--- config.mk ---
export PLATFORM = asap7
export DESIGN_NAME = ex_muldiv_unit
export DESIGN_NICKNAME = d
export VERILOG_FILES = /design/src/rtl/muldiv_pkg.sv /design/src/rtl/muldiv_operand_prep.sv /design/src/rtl/ex_muldiv_unit.sv
export SDC_FILE = /design/constraint.sdc
export NUM_CORES = 1
export LEC_CHECK = 0
export ABC_AREA = 0
export BUFFER_PORTS_ARGS = -buffer_cell BUFx2_ASAP7_75t_R
export CORE_ASPECT_RATIO = 0.7
export CORE_UTILIZATION = 40
export CORNER = BC
export DETAILED_ROUTE_END_ITERATION = 16
export GPL_TIMING_DRIVEN = 0
export PLACE_DENSITY = 0.56
export REMOVE_ABC_BUFFERS = 1
export SYNTH_ARGS = -nofsm -noshare
export SYNTH_HDL_FRONTEND = slang
export SYNTH_SLANG_ARGS = --single-unit
--- constraint.sdc ---
# times in ps, capacitances in fF
create_clock -name clk -period 1440 [get_ports clk]
set_clock_uncertainty 20 [all_clocks]
set_input_delay 144 -clock clk [delete_from_list [all_inputs] [get_ports clk]]
set_output_delay 144 -clock clk [all_outputs]
set_load 0.5 [all_outputs]
--- src/rtl/muldiv_pkg.sv ---
// Shared definitions for the RV32M execute-stage multiply/divide unit:
// func3 encodings, the M-extension func7 value, FSM state encoding and
// small decode helpers used by both the top level and the operand prep.
package muldiv_pkg;

  localparam int XLEN_DEFAULT  = 32;
  localparam int CNT_W_DEFAULT = 6;

  localparam logic [6:0] M_EXT_FUNC7 = 7'b0000001;

  localparam logic [2:0] F3_MUL    = 3'b000;
  localparam logic [2:0] F3_MULH   = 3'b001;
  localparam logic [2:0] F3_MULHSU = 3'b010;
  localparam logic [2:0] F3_MULHU  = 3'b011;
  localparam logic [2:0] F3_DIV    = 3'b100;
  localparam logic [2:0] F3_DIVU   = 3'b101;
  localparam logic [2:0] F3_REM    = 3'b110;
  localparam logic [2:0] F3_REMU   = 3'b111;

  typedef enum logic [1:0] {
    IDLE = 2'd0,
    BUSY = 2'd1,
    DONE = 2'd2
  } state_t;

  // Any divide-family op (DIV, DIVU, REM, REMU).
  function automatic logic is_div(input logic [2:0] f3);
    return f3[2];
  endfunction

  // Remainder ops return the high half of the divide accumulator.
  function automatic logic is_rem(input logic [2:0] f3);
    return f3[2] & f3[1];
  endfunction

  // Signed divide ops, the only ones subject to the overflow special case.
  function automatic logic is_signed_div(input logic [2:0] f3);
    return (f3 == F3_DIV) || (f3 == F3_REM);
  endfunction

endpackage

--- src/rtl/muldiv_operand_prep.sv ---
// Combinational operand conditioning for ex_muldiv_unit.
// Front half: turns the incoming operands into unsigned magnitudes and
// computes the sign the final result must carry.
// Back half: applies that sign to the finished accumulator and selects the
// architectural result word for the latched operation.
module muldiv_operand_prep
  import muldiv_pkg::*;
#(
  parameter int XLEN = XLEN_DEFAULT
) (
  input  logic [2:0]        req_func3,
  input  logic [XLEN-1:0]   rs1_val,
  input  logic [XLEN-1:0]   rs2_val,
  output logic [XLEN-1:0]   abs_a,
  output logic [XLEN-1:0]   abs_b,
  output logic              res_sign,
  input  logic [2:0]        op_func3,
  input  logic              op_sign,
  input  logic [2*XLEN-1:0] raw,
  output logic [XLEN-1:0]   fixed
);

  logic              a_signed;
  logic              b_signed;
  logic              neg_a;
  logic              neg_b;
  logic [2*XLEN-1:0] prod_fixed;
  logic [XLEN-1:0]   div_word;

  // Decode operand signedness, take magnitudes and derive the result sign.
  always_comb begin
    // NOTE: every signal written here gets a default first so no path can
    // leave it unassigned, which would otherwise infer a latch.
    a_signed = 1'b0;
    b_signed = 1'b0;
    case (req_func3)
      F3_MUL, F3_MULH, F3_DIV, F3_REM: begin
        a_signed = 1'b1;
        b_signed = 1'b1;
      end
      F3_MULHSU: a_signed = 1'b1;
      default: ;
    endcase

    neg_a = a_signed & rs1_val[XLEN-1];
    neg_b = b_signed & rs2_val[XLEN-1];

    // The most negative value maps onto itself, which is still the correct
    // unsigned magnitude.
    abs_a = neg_a ? -rs1_val : rs1_val;
    abs_b = neg_b ? -rs2_val : rs2_val;

    // Remainder follows the dividend; product and quotient follow the xor.
    if (is_rem(req_func3)) res_sign = neg_a;
    else                   res_sign = neg_a ^ neg_b;
  end

  // Apply the recorded sign and pick the result word for the latched op.
  always_comb begin
    prod_fixed = op_sign ? -raw : raw;
    div_word   = is_rem(op_func3) ? raw[2*XLEN-1:XLEN] : raw[XLEN-1:0];
    if (is_div(op_func3))       fixed = op_sign ? -div_word : div_word;
    else if (op_func3 == F3_MUL) fixed = prod_fixed[XLEN-1:0];
    else                         fixed = prod_fixed[2*XLEN-1:XLEN];
  end

endmodule

--- src/rtl/ex_muldiv_unit.sv ---
// RV32M execute-stage multiply/divide unit.
// Accepts an M-extension instruction from the ID/EX bundle, runs an
// iterative shift-add multiply or restoring divide (one bit per cycle),
// stalls the front end meanwhile and pulses res_valid for one cycle with
// the result and destination register.
// Optional build macro MULDIV_ZERO_SKIP_EN: a multiply with a zero operand
// finishes one cycle after acceptance instead of iterating.
module ex_muldiv_unit
  import muldiv_pkg::*;
#(
  parameter int XLEN  = XLEN_DEFAULT,
  parameter int CNT_W = CNT_W_DEFAULT   // 2**CNT_W must exceed XLEN
) (
  input  logic            clk,
  input  logic            rst,
  input  logic            id_valid,
  input  logic [6:0]      func7,
  input  logic [2:0]      func3,
  input  logic [XLEN-1:0] rs1_val,
  input  logic [XLEN-1:0] rs2_val,
  input  logic [4:0]      rd,
  output logic            stall,
  output logic            res_valid,
  output logic [XLEN-1:0] result,
  output logic [4:0]      rd_out
);

  localparam logic [XLEN-1:0]  MIN_INT  = {1'b1, {(XLEN-1){1'b0}}};
  localparam logic [CNT_W-1:0] LAST_CNT = CNT_W'(XLEN - 1);

  state_t state;
  state_t state_next;

  // Operation context captured at acceptance.
  logic [2:0]        op;
  logic [4:0]        rd_lat;
  logic              sign_lat;
  logic [CNT_W-1:0]  count;
  // Multiply: {partial high, multiplier}; divide: {remainder, quotient}.
  logic [2*XLEN-1:0] acc;
  // Multiplicand for multiply, divisor for divide.
  logic [XLEN-1:0]   opnd;

  logic              req;
  logic [XLEN-1:0]   abs_a;
  logic [XLEN-1:0]   abs_b;
  logic              res_sign;
  logic [XLEN-1:0]   fixed;

  logic              div_zero;
  logic              div_ovf;
  logic              zero_skip;
  logic              early_done;
  logic [XLEN-1:0]   early_res;

  logic [XLEN:0]     mul_sum;
  logic [2*XLEN-1:0] mul_next;
  logic [XLEN:0]     div_shift;
  logic [XLEN:0]     div_diff;
  logic [2*XLEN-1:0] div_next;
  logic [2*XLEN-1:0] iter_next;
  logic              last_iter;

  assign req = id_valid && (func7 == M_EXT_FUNC7);

  muldiv_operand_prep #(.XLEN(XLEN)) u_prep (
    .req_func3 (func3),
    .rs1_val   (rs1_val),
    .rs2_val   (rs2_val),
    .abs_a     (abs_a),
    .abs_b     (abs_b),
    .res_sign  (res_sign),
    .op_func3  (op),
    .op_sign   (sign_lat),
    .raw       (iter_next),
    .fixed     (fixed)
  );

  // Resolve the cases that finish without iterating.
  always_comb begin
    div_zero = is_div(func3) && (rs2_val == '0);
    div_ovf  = is_signed_div(func3) && (rs1_val == MIN_INT) && (rs2_val == '1);
`ifdef MULDIV_ZERO_SKIP_EN
    zero_skip = !is_div(func3) && ((rs1_val == '0) || (rs2_val == '0));
`else
    zero_skip = 1'b0;
`endif
    early_done = div_zero || div_ovf || zero_skip;
    early_res  = '0;
    if (div_zero)     early_res = is_rem(func3) ? rs1_val : '1;
    else if (div_ovf) early_res = is_rem(func3) ? '0 : MIN_INT;
  end

  // One shift-add or restoring-divide step on the current accumulator.
  always_comb begin
    mul_sum   = {1'b0, acc[2*XLEN-1:XLEN]} + (acc[0] ? {1'b0, opnd} : '0);
    mul_next  = {mul_sum, acc[XLEN-1:1]};
    // The remainder stays below the divisor, so bit XLEN of the difference
    // is set exactly when the trial subtraction borrows.
    div_shift = {acc[2*XLEN-1:XLEN], acc[XLEN-1]};
    div_diff  = div_shift - {1'b0, opnd};
    div_next  = div_diff[XLEN] ? {div_shift[XLEN-1:0], acc[XLEN-2:0], 1'b0}
                               : {div_diff[XLEN-1:0],  acc[XLEN-2:0], 1'b1};
    iter_next = is_div(op) ? div_next : mul_next;
    last_iter = (count == LAST_CNT);
  end

  // State register.
  always_ff @(posedge clk) begin
    // NOTE: sequential state uses non-blocking assignments so every register
    // samples pre-edge values regardless of statement order.
    if (rst) state <= IDLE;
    else     state <= state_next;
  end

  // Next-state logic.
  always_comb begin
    state_next = state;
    case (state)
      IDLE: if (req) state_next = early_done ? DONE : BUSY;
      BUSY: if (last_iter) state_next = DONE;
      DONE: state_next = IDLE;
      default: state_next = IDLE;
    endcase
  end

  // Outputs decoded from state; stall covers the acceptance cycle too.
  always_comb begin
    stall     = ((state == IDLE) && req) || (state == BUSY);
    res_valid = (state == DONE);
  end

  // Datapath: capture operands, iterate, and publish the result into DONE.
  always_ff @(posedge clk) begin
    if (rst) begin
      op       <= '0;
      rd_lat   <= '0;
      sign_lat <= 1'b0;
      count    <= '0;
      acc      <= '0;
      opnd     <= '0;
      result   <= '0;
      rd_out   <= '0;
    end else begin
      case (state)
        IDLE: begin
          if (req) begin
            op       <= func3;
            rd_lat   <= rd;
            sign_lat <= res_sign;
            count    <= '0;
            acc      <= {{XLEN{1'b0}}, is_div(func3) ? abs_a : abs_b};
            opnd     <= is_div(func3) ? abs_b : abs_a;
            if (early_done) begin
              result <= early_res;
              rd_out <= rd;
            end
          end
        end
        BUSY: begin
          acc   <= iter_next;
          count <= count + 1'b1;
          if (last_iter) begin
            result <= fixed;
            rd_out <= rd_lat;
          end
        end
        default: ;
      endcase
    end
  end

endmodule
== Word level (Yosys, flattened, before mapping) ==
Index checks and enable logic that the tools add are counted.

* Bits in registers: 150
* Input bits: 82
* Output and inout port bits: 39

* Add/subtract/negate cells: 7
* Equal/unequal tests: 13
* Multiplexer cells: 35
* Bitwise logic cells: 5
* Reductions and logical operators: 19

{| class="wikitable"
|+ Operators by type and width
! operator !! number
|-
| $mux 32 || 16
|-
| $mux 64 || 4
|-
| $pmux 64 s2 || 1
|-
| $neg 32->32 || 3
|-
| $eq 32x32->1 const B || 2
|-
| $neg 64->64 || 1
|-
| $pmux 32 s2 || 1
|-
| $add 32x32->33 || 1
|-
| $sub 33x32->33 || 1
|-
| $logic_not 32->1 || 1
|-
| $mux 5 || 3
|-
| $pmux 6 s2 || 1
|-
| $pmux 5 s2 || 1
|-
| $eq 7x1->1 const B || 1
|-
| $add 6x1->6 const B || 1
|-
| $eq 3x3->1 const B || 2
|-
| $eq 6x5->1 const B || 1
|-
| $logic_not 3->1 || 2
|-
| $mux 2 || 3
|-
| $mux 6 || 1
|-
| $ne 2x2->1 const B || 3
|-
| $reduce_and 2->1 || 3
|-
| $logic_and 1x1->1 || 5
|-
| $reduce_or 5->1 || 1
|-
| other kinds (13) || 20
|}

== Depth between registers and ports, before layout ==
Gate-level depths: netlist of the first run.

* Word-level depth: 9
* Gate-level depth with buffers: 24
* Gate-level depth less buffers: 17

== Hierarchy ==
A second synthesis of the first run with hierarchy kept.

* Cell total of the unflattened synthesis: 2787
* Area, all modules: 314.636 um2

{| class="wikitable"
|+ By module, submodules not included
! module !! times used !! cells an instance !! area each (um2) !! seq. area each (um2)
|-
| ex_muldiv_unit || 1 || 1984 || 227.361 || 43.740
|-
| muldiv_operand_prep || 1 || 803 || 87.276 || 0.000
|}

== Worst setup path before layout of the first run ==
No wires, ideal clock.

* Path kind: reg2reg
* Start: register acc[0]
* End: register result[29]
* Library setup time: 7.6 ps
* Data arrival time: 573.5 ps
* Required time: 1412.4 ps
* Slack: 838.9 ps
* Stages on the path, launching flop included: 24
* Buffers on the path: 6
* Clock period less this slack: 601.1 ps
* Cells stage by stage: DFFHQNx1 BUFx2 BUFx2 BUFx2 BUFx2 BUFx2 BUFx2 OR2x2 FAx1 INVx1 OR4x1 OA21x2 AO21x1 AO211x2 AO21x1 OR3x1 AND2x2 AO32x1 OR5x1 OR5x1 AO32x1 AND2x2 OR4x1 AO21x1

* Word-level cells in the longest chain between the ends: 9
* Elaborated cells on any way between the ends: 13

{| class="wikitable"
|+ Ends and longest elaborated chain
! element !! RTL line !! text
|-
| start: declaration || ex_muldiv_unit.sv:40 || <nowiki>logic [2*XLEN-1:0] acc;</nowiki>
|-
| start signal: assignment || ex_muldiv_unit.sv:152 || <nowiki>acc <= {{XLEN{1'b0}}, is_div(func3) ? abs_a : abs_b};</nowiki>
|-
| start signal: assignment || ex_muldiv_unit.sv:161 || <nowiki>acc <= iter_next;</nowiki>
|-
| $mux 32 || ex_muldiv_unit.sv:96 || <nowiki>mul_sum = {1'b0, acc[2*XLEN-1:XLEN]} + (acc[0] ? {1'b0, opnd} : '0);</nowiki>
|-
| $add 32x32->33 || ex_muldiv_unit.sv:96 ||
|-
| $mux 64 * || ex_muldiv_unit.sv:104 || <nowiki>iter_next = is_div(op) ? div_next : mul_next;</nowiki>
|-
| $neg 64->64 / $mux 32 (equally long branches) || muldiv_operand_prep.sv:60, muldiv_operand_prep.sv:61 ||
|-
| $mux 64 / $neg 32->32 (equally long branches) || muldiv_operand_prep.sv:60, muldiv_operand_prep.sv:62 ||
|-
| $mux 32 (on tied branches) || muldiv_operand_prep.sv:63, muldiv_operand_prep.sv:62 ||
|-
| $mux 32 * || muldiv_operand_prep.sv:62 || <nowiki>if (is_div(op_func3)) fixed = op_sign ? -div_word : div_word;</nowiki>
|-
| $mux 32 * || ex_muldiv_unit.sv:163 || <nowiki>if (last_iter) begin</nowiki>
|-
| $pmux 32 s2 * || ex_muldiv_unit.sv:145 || <nowiki>case (state)</nowiki>
|-
| end signal: assignment || ex_muldiv_unit.sv:155 || <nowiki>result <= early_res;</nowiki>
|-
| end signal: assignment || ex_muldiv_unit.sv:164 || <nowiki>result <= fixed;</nowiki>
|-
| end: declaration || ex_muldiv_unit.sv:24 || <nowiki>output logic [XLEN-1:0] result,</nowiki>
|}

Mark *: on every way between the ends. The rest lies on a longest branch, timed or not. The select of a mux whose other input is x is not followed.
A chain may end at the register's enable or synchronous reset.

== Final worst setup path of the first run ==
* Start: register op[2]
* End: register result[28]

* Word-level cells in the longest chain between the ends: 7
* Elaborated cells on any way between the ends: 12

{| class="wikitable"
|+ Ends and longest elaborated chain
! element !! RTL line !! text
|-
| start: declaration || ex_muldiv_unit.sv:35 || <nowiki>logic [2:0] op;</nowiki>
|-
| start signal: assignment || ex_muldiv_unit.sv:148 || <nowiki>op <= func3;</nowiki>
|-
| $mux 64 / $and 1x1->1 (equally long branches) || ex_muldiv_unit.sv:104, muldiv_pkg.sv:33 ||
|-
| $neg 64->64 / $mux 32 (equally long branches) || muldiv_operand_prep.sv:60, muldiv_operand_prep.sv:61 ||
|-
| $mux 64 / $neg 32->32 (equally long branches) || muldiv_operand_prep.sv:60, muldiv_operand_prep.sv:62 ||
|-
| $mux 32 (on tied branches) || muldiv_operand_prep.sv:63, muldiv_operand_prep.sv:62 ||
|-
| $mux 32 * || muldiv_operand_prep.sv:62 ||
|-
| $mux 32 * || ex_muldiv_unit.sv:163 ||
|-
| $pmux 32 s2 * || ex_muldiv_unit.sv:145 ||
|}

Marked as above.

==> impl_metrics.json, run 1 <==
{
  "pwr-share-comb_pct": 19.6,
  "status": "complete, but fails checks",
  "ys_ff_latch": 150,
  "p_leak_nw": 269,
  "gr-usage-all-layers_pct": 13.1,
  "rsz0062_at_grt": "false",
  "drv_cap": 0,
  "gr-total-overflow": 0,
  "htreeDepth": 4,
  "clkTransAtPathRegs_ps": 13,
  "synth_top_area_share_pct": 13.1,
  "seq_power_share_pct": 32.9,
  "worstPathMaxFanout": 46,
  "drt-pass1-iter-count": 4,
  "p_int_uw": 335,
  "p_switching_uw": 147,
  "arrival_ps": 813,
  "required_ps": 1480,
  "setup_viol": 0,
  "multiInputGateArea_um2": 267,
  "m2_length_um": 4500,
  "core-area_um2": 829,
  "grt_max_degree": 74,
  "hold_slack_ps": 16.6,
  "drc": 0,
  "boundaryPins": 121,
  "ctsResizeCount": 0,
  "hp-class": "reg -> reg",
  "clock_tree.root_cell": "BUFx8",
  "synth_area_per_cell_um2": 0.117,
  "ant_nets": 0,
  "crit_path_start_kind": "register",
  "wl_per_cell_um": 3.61,
  "initial_core_util_pct": 40.3,
  "fin_crit_sh_pct": 53.7,
  "die-width_um": 36.6,
  "power_density_nw_per_um2": 1390,
  "dpl_cell_area_um2": 338,
  "slew-limit-headroom_pct": -1.51,
  "clk_latency_ps": 70,
  "area_growth_pct": 3.68,
  "synthArstFlopShare_pct": 0,
  "grt_pass1_vias": 24800,
  "port_buffers": 120,
  "finalHoldViolations": 0,
  "die-area_um2": 957,
  "layout.nets": 2860,
  "period_needed_ps": 773,
  "yosysTopAreaCell": "DFFHQNx1",
  "peakVddDrop_mv": 0.967,
  "setup_slack_ps": 667,
  "routed-wl-m3_um": 4700,
  "avgViaCountPerCell": 9.79,
  "ys_seq_area_share_pct": 13.1,
  "gp_congestion": 0.617,
  "endpoint_kind": "register",
  "grt_pass1_wl_um": 15400,
  "synth_flop_cell": "DFFHQNx1",
  "switching_share_pct": 30.4,
  "failed_checks": "slew limit",
  "rows": 89,
  "drive_above_1_share_pct": 44.3,
  "pre_cts_ws_ps": 741,
  "n_antenna_cell": 0,
  "cts_buffers": 17,
  "die_h_um": 26.2,
  "slew_viol_final": 10,
  "crit_type": "reg -> reg",
  "syn_area_um2": 334,
  "syn_inst": 2854,
  "cts_tree": "done",
  "yosysMostFrequentCell": "AO21x1",
  "n_fill_cell": 4149,
  "synthTopCellsByArea": "DFFHQNx1, XNOR2x2, AO21x1",
  "first_iter_violations": 790,
  "fmax_mhz": 1290,
  "cts_setup_buffers": 0,
  "clock_sinks": 150,
  "worst_pin_slew_ps": 325,
  "routed_wl_um": 10900,
  "fin_area_um2": 347,
  "register_area_um2": 43.8,
  "clockPowerShare_pct": 47.6,
  "dpl.hpwl_um": 8290,
  "yosys_warnings": 1,
  "fin_setup_tns_ps": 0,
  "synth.distinct_cells": 47,
  "via_count": 29500,
  "yosys-top-cells-count": "AO21x1, AND2x2, BUFx2",
  "clock_path_buffers": 2,
  "wl_m4_um": 1510,
  "holdBufCountCts": 0
}
==> final timing paths <==
| kind | cells after the start | slack (ps) | startpoint | to |
|---|---|---|---|---|
| worst max-delay path | 15 | 667 | op[2] | result[28] |
| worst min-delay path | 1 | 17 | result[17] | result[17] |
| worst max register to register | 15 | 667 | op[2] | result[28] |
| worst min register to register | 1 | 17 | result[17] | result[17] |
==> sequential cells by signal, summed over array words and instances (netlist names) <==
register and count:
acc 64, count 6, op 3, opnd 32, rd_lat 5, rd_out 5
result 32, sign_lat 1, state 2
==> area by class of cell <==
type                       count  area share (%)
timing repair buffer         138            4.07
multi-input combinational   2331            77.1
clock inverter                12           0.791
clock buffer                  20            1.80
inverter                     138            1.76
sequential                   150            12.6
tap                          223            1.88
==> metrics by stage <==
stage | cells | total power [mW] | util, %
after global routing | 3012 | 0.491 | 41.8
after CTS | 3012 | 0.481 | 41.8
after floorplan | 2619 | 0.230 | -
final | 3012 | 0.483 | 41.8
after detailed placement | 2980 | 0.256 | 40.7
after global placement | 2962 | 0.254 | 40.1
==> layer usage <==
layer	vias up	share of wire, %	GRT usage (%)
M3	2340	43	23.6
M1	10300	-	-
M5	12	1.4	1.74
M6	0	0.046	0
M7	-	0	0
M4	197	14	5.64
M2	16600	41	33.1
==> worst max-delay path, cell delays in order, from the launching register on <==
cell	delay, ps
DFFHQNx3	84
BUFx16f	33
BUFx16f	26
INVx3	53
BUFx16f	32
NAND2x1	48
OA21x2	25
AND3x1	48
AND4x1	56
AND5x1	50
AND4x1	38
AND3x1	27
AOI211x1	15
OR4x1	31
OA211x2	28
OA21x2	18
==> power groups by stage <==
| stage | combinational [mW] | sequential [mW] | clock, mW |
|---|---|---|---|
| floorplan | 0.0661 | 0.164 | 0 |
| global placement | 0.0901 | 0.164 | 0 |
| detailed placement | 0.0922 | 0.164 | 0 |
| CTS | 0.0925 | 0.159 | 0.230 |
| global route | 0.0966 | 0.158 | 0.235 |
| finish | 0.0945 | 0.159 | 0.230 |
==> cell families after synthesis <==
family | count (synthesis) | share of synthesized area [%]
DFF | 150 | 13.1
AOI/OAI and AO/OA | 941 | 35.2
xor gates and xnor gates | 263 | 12.6
adders and majority gates | 30 | 1.22
and+or+nand+nor | 1097 | 30.8
buffers and inverters | 373 | 7.04
==> cell usage in the layout, fill, tap and decap left out, types with 26 or more instances in the layout <==
| cell | count |
|---|---|
| AO32x1 | 28 |
| AND2x2 | 226 |
| OR4x1 | 72 |
| OR5x1 | 31 |
| OAI21x1 | 50 |
| BUFx16f | 30 |
| OA222x2 | 26 |
| OR2x2 | 95 |
| OR3x1 | 126 |
| MAJx2 | 28 |
| OA31x2 | 27 |
| BUFx2 | 120 |
| AND3x1 | 133 |
| INVx1 | 135 |
| NOR2x1 | 126 |
| AO31x2 | 51 |
| AO221x1 | 26 |
| DFFHQNx1 | 147 |
| AOI211x1 | 39 |
| AOI21x1 | 66 |
| AND5x1 | 30 |
| AND4x1 | 74 |
| OA21x2 | 170 |
| OA211x2 | 122 |
| XOR2x2 | 64 |
| NAND2x1 | 137 |
| AO21x1 | 247 |
| XNOR2x2 | 199 |
Power figures use the tool's default switching activity.
==> inputs of run 2 (changes only) <==
Settings changed: PLACE_DENSITY 0.56 to 0.58.
Clock period 1440 ps to 682 ps, I/O delays scaled along.
==> impl_metrics.json, run 2 (synthesized netlist as in run 1, its figures left out) <==
{
  "arrival_ps": 708,
  "p_leak_nw": 269,
  "dpl.hpwl_um": 8210,
  "clock_sinks": 150,
  "fin_crit_sh_pct": 98.1,
  "worst_pin_slew_ps": 303,
  "area_growth_pct": 3.58,
  "boundaryPins": 121,
  "via_count": 29600,
  "n_fill_cell": 4168,
  "clockPowerShare_pct": 45.3,
  "slew-limit-headroom_pct": 5.39,
  "finalHoldViolations": 0,
  "rsz0062_at_grt": "false",
  "die-width_um": 36.6,
  "crit_type": "reg -> reg",
  "cts_tree": "done",
  "core-area_um2": 829,
  "gr-total-overflow": 0,
  "pre_cts_ws_ps": 11.4,
  "die-area_um2": 957,
  "wl_per_cell_um": 3.56,
  "layout.nets": 2866,
  "clk_latency_ps": 67,
  "power_density_nw_per_um2": 2820,
  "worstPathMaxFanout": 50,
  "required_ps": 721,
  "reg_top3": "acc: 64 flops, opnd: 32 flops, result: 32 flops",
  "endpoint_kind": "register",
  "initial_core_util_pct": 40.3,
  "regMostFlops": "acc",
  "layout_commonest_cell": "AO21x1",
  "final_cell_mix": "AO21x1, AND2x2, XNOR2x2, OA21x2, DFFHQNx1",
  "rows": 89,
  "status": "finished clean",
  "gp_congestion": 0.623,
  "p_switching_uw": 307,
  "clock_path_buffers": 2,
  "grt_max_degree": 74,
  "register_area_um2": 43.8,
  "ant_nets": 0,
  "routed_wl_um": 10700,
  "clock_tree.root_cell": "BUFx8",
  "largest_reg_flops": 64,
  "n_antenna_cell": 0,
  "avgViaCountPerCell": 9.80,
  "p_int_uw": 668,
  "switching_share_pct": 31.5,
  "cts_buffers": 17,
  "drc": 0,
  "final_core_util_pct": 41.8,
  "pwr-share-comb_pct": 20.4,
  "fmax_mhz": 1490,
  "htreeDepth": 4,
  "clkTransAtPathRegs_ps": 12,
  "setup_slack_ps": 13.1,
  "port_buffers": 120,
  "gr-usage-all-layers_pct": 12.9,
  "multiInputGateArea_um2": 267,
  "hp-class": "in -> reg",
  "die_h_um": 26.2,
  "peakVddDrop_mv": 2.38,
  "setup_viol": 0,
  "grt_pass1_vias": 24600,
  "drv_cap": 0,
  "period_needed_ps": 669,
  "drt-pass1-iter-count": 4,
  "grt_pass1_wl_um": 15200,
  "drive_above_1_share_pct": 44.5,
  "seq_power_share_pct": 34.3,
  "first_iter_violations": 744,
  "crit_path_start_kind": "register",
  "slew_viol_final": 0
}
run 2: cell count changes in the layout (fill, tap and decap cells not counted), moves of 2 or more:
cell / change
BUFx12f: +4
BUFx2: +4
BUFx10: -2
BUFx24: -2
CKINVDCx6p67: -2
INVx3: +2
run 2: final cells by class:
class	instances	share of cell area, %
multi-input cells	2331	77.1
flip-flops and latches	150	12.7
repair buffers	144	4.24
well taps	223	1.88
inverters	138	1.76
clock buffers	17	1.53
clock inverters	15	0.783
run 2: what timing repair did:
item | in CTS | in global routing
hold buffers | 5 | 0
setup buffers | 0 | 1
gates resized for setup | 0 | 3
endpoints found under the setup margin | 0 | 6
hold endpoints to repair | 5 | 0
run 2: per-layer routing:
layer	routed length, um	vias up	GRT usage (%)
M4	1610	180	5.87
M3	4600	2395	22.8
M6	5	0	0
M7	0	-	0
M1	-	10300	-
M5	174	10	1.85
M2	4360	16600	32.8
run 2: power groups by stage:
stage               Sequential [mW]  Clock (mW)  Combinational [mW]
CTS                           0.335       0.443               0.195
detailed placement            0.345           0               0.194
floorplan                     0.346           0               0.139
global route                  0.334       0.454               0.204
global placement              0.347           0               0.189
finish                        0.335       0.442               0.199
run 2: final timing paths:
| path | to | slack, ps | depth (start not counted) | startpoint |
|---|---|---|---|---|
| min reg2reg | result[17] | 16 | 1 | result[17] |
| max | result[28] | 13 | 14 | op[2] |
| min | opnd[6] | 10 | 2 | rst |
| max reg2reg | result[28] | 13 | 14 | op[2] |
run 2: stage by stage:
| stage | cells | hold slack, ps | setup TNS [ps] | instance area [um2] | power (mW) |
|---|---|---|---|---|---|
| after global routing | 3018 | 8.75 | 0 | 346 | 0.992 |
| after detailed placement | 2979 | 15.5 | 0 | 337 | 0.540 |
| after global placement | 2962 | 15.5 | -65760 | 332 | 0.536 |
| after CTS | 3016 | 7.19 | 0 | 346 | 0.973 |
| final | 3018 | 9.88 | 0 | 346 | 0.976 |
| after floorplan | 2619 | 14.4 | -25103 | 317 | 0.485 |
run 2: worst max-delay path, stage by stage, from the launching register on:
cell and delay, ps:
DFFHQNx3 76, BUFx16f 28, INVx4 40, BUFx16f 30
NAND2x1 44, OA21x2 25, AND3x1 48, AND4x1 56
AND5x1 50, AND4x1 37, AND3x1 26, AOI211x1 16
OR4x1 30, OA211x2 27, OA21x2 18
==> inputs of run 3 (changes only) <==
Settings changed: CELL_PAD_IN_SITES_DETAIL_PLACEMENT from default to 0, CELL_PAD_IN_SITES_GLOBAL_PLACEMENT from default to 2, CORE_UTILIZATION 40 to 37, PLACE_DENSITY 0.58 to 0.78.
==> impl_metrics.json, run 3 (synthesized netlist as in run 1, its figures left out) <==
{
  "status": "complete, but fails checks",
  "failed_checks": "slew limit, setup timing",
  "pre_cts_ws_ps": 13.1,
  "drc": 0,
  "ant_nets": 0,
  "drv_cap": 0,
  "fin_crit_sh_pct": 101,
  "min_from": "rst",
  "regMostFlops": "acc",
  "drive_above_1_share_pct": 44.5,
  "final_core_util_pct": 39.0,
  "hold_path_depth": 2,
  "grt_pass1_vias": 24700,
  "crit_path_start_kind": "register",
  "clkTransAtPathRegs_ps": 16,
  "gr-total-overflow": 0,
  "finalHoldViolations": 0,
  "gr-usage-all-layers_pct": 12.4,
  "setup_viol": 2,
  "reg_top3": "acc: 64 flops, opnd: 32 flops, result: 32 flops",
  "clock_path_buffers": 2,
  "slew-limit-headroom_pct": -8.07,
  "cts_tree": "done",
  "endpoint_kind": "register",
  "setup_slack_ps": -4.51,
  "n_antenna_cell": 0,
  "drt-pass1-iter-count": 4,
  "avgViaCountPerCell": 9.79,
  "gp_congestion": 0.616,
  "worst_pin_slew_ps": 346,
  "die-width_um": 37.9,
  "crit_start": "op[2]",
  "period_needed_ps": 687,
  "largest_reg_flops": 64,
  "slew_viol_final": 18,
  "dpl_cell_area_um2": 338,
  "clock_sinks": 150,
  "core-area_um2": 891,
  "clk_latency_ps": 67,
  "worstPathMaxFanout": 48,
  "wl_per_cell_um": 3.65,
  "die-area_um2": 1030,
  "via_count": 29600,
  "layout.nets": 2868,
  "required_ps": 721,
  "rows": 92,
  "clock_tree.root_cell": "BUFx8",
  "fin_area_um2": 348,
  "r2r_start": "op[2]",
  "rr_worst_depth": 14,
  "power_density_nw_per_um2": 2830,
  "p_total_uw": 982,
  "die_h_um": 27.1,
  "routed_wl_um": 11100,
  "hold_slack_ps": 6.66,
  "fmax_mhz": 1460,
  "cts_buffers": 17,
  "boundaryPins": 121,
  "grt_pass1_wl_um": 15600,
  "htreeDepth": 4,
  "grt_max_degree": 74,
  "arrival_ps": 725,
  "crit_type": "reg -> reg",
  "peakVddDrop_mv": 2.76,
  "hp-class": "in -> reg",
  "initial_core_util_pct": 37.5,
  "dpl.hpwl_um": 8480,
  "final_cell_mix": "AO21x1, AND2x2, XNOR2x2, OA21x2, DFFHQNx1",
  "layout_commonest_cell": "AO21x1",
  "rsz0062_at_grt": "false",
  "area_growth_pct": 3.95,
  "p_leak_nw": 270,
  "port_buffers": 120,
  "first_iter_violations": 672
}
[run 3: power breakdown]
part           internal [mW]  total, mW  leakage, nW  switching (mW)
Clock                  0.248      0.447         6.79           0.199
Combinational         0.0918      0.200          238           0.108
Sequential             0.333      0.335         25.0         0.00185
[run 3: area by class of cell]
class | count | area [um2]
Sequential cell | 150 | 43.8
Clock buffer | 18 | 5.42
Clock inverter | 14 | 3.09
Fill cell | 4322 | 543
Inverter | 138 | 6.09
Multi-Input combinational cell | 2331 | 267
Tap cell | 231 | 6.74
Timing Repair Buffer | 146 | 15.2
[run 3: worst max-delay path, cell delays in order (launching register included)]
cell	delay [ps]
DFFHQNx3	73
BUFx16f	27
INVx3	48
BUFx16f	34
NAND2x1	42
OA21x2	25
AND3x1	49
AND4x1	55
AND5x1	50
AND4x1	37
AND3x1	26
AOI211x1	15
OR4x1	30
OA211x2	27
OA21x2	18
[run 3: repair_timing]
item,in CTS,in global routing
setup buffers,0,1
setup endpoints to repair,0,8
hold buffers,5,0
gates resized for setup,0,2
hold endpoints to repair,5,0
[run 3: final timing paths]
path / endpoint / slack (ps)
max: result[28] / -5
min: opnd[6] / 7
max reg2reg: result[28] / -5
min reg2reg: result[15] / 17
[run 3: layer usage]
| layer | track usage [%] | routed length, um | up-vias |
|---|---|---|---|
| M1 | - | - | 10400 |
| M2 | 32.6 | 4740 | 16800 |
| M3 | 21.6 | 4700 | 2351 |
| M4 | 4.96 | 1450 | 181 |
| M5 | 1.44 | 146 | 8 |
| M6 | 0.162 | 16 | 0 |
| M7 | 0 | 0 | - |
[run 3: through the flow]
stage / TNS, ps / cells
floorplan: -25103 / 2619
global placement: -68351 / 2970
detailed placement: 0 / 2988
CTS: 0 / 3025
global route: 0 / 3028
finish: -7.96 / 3028
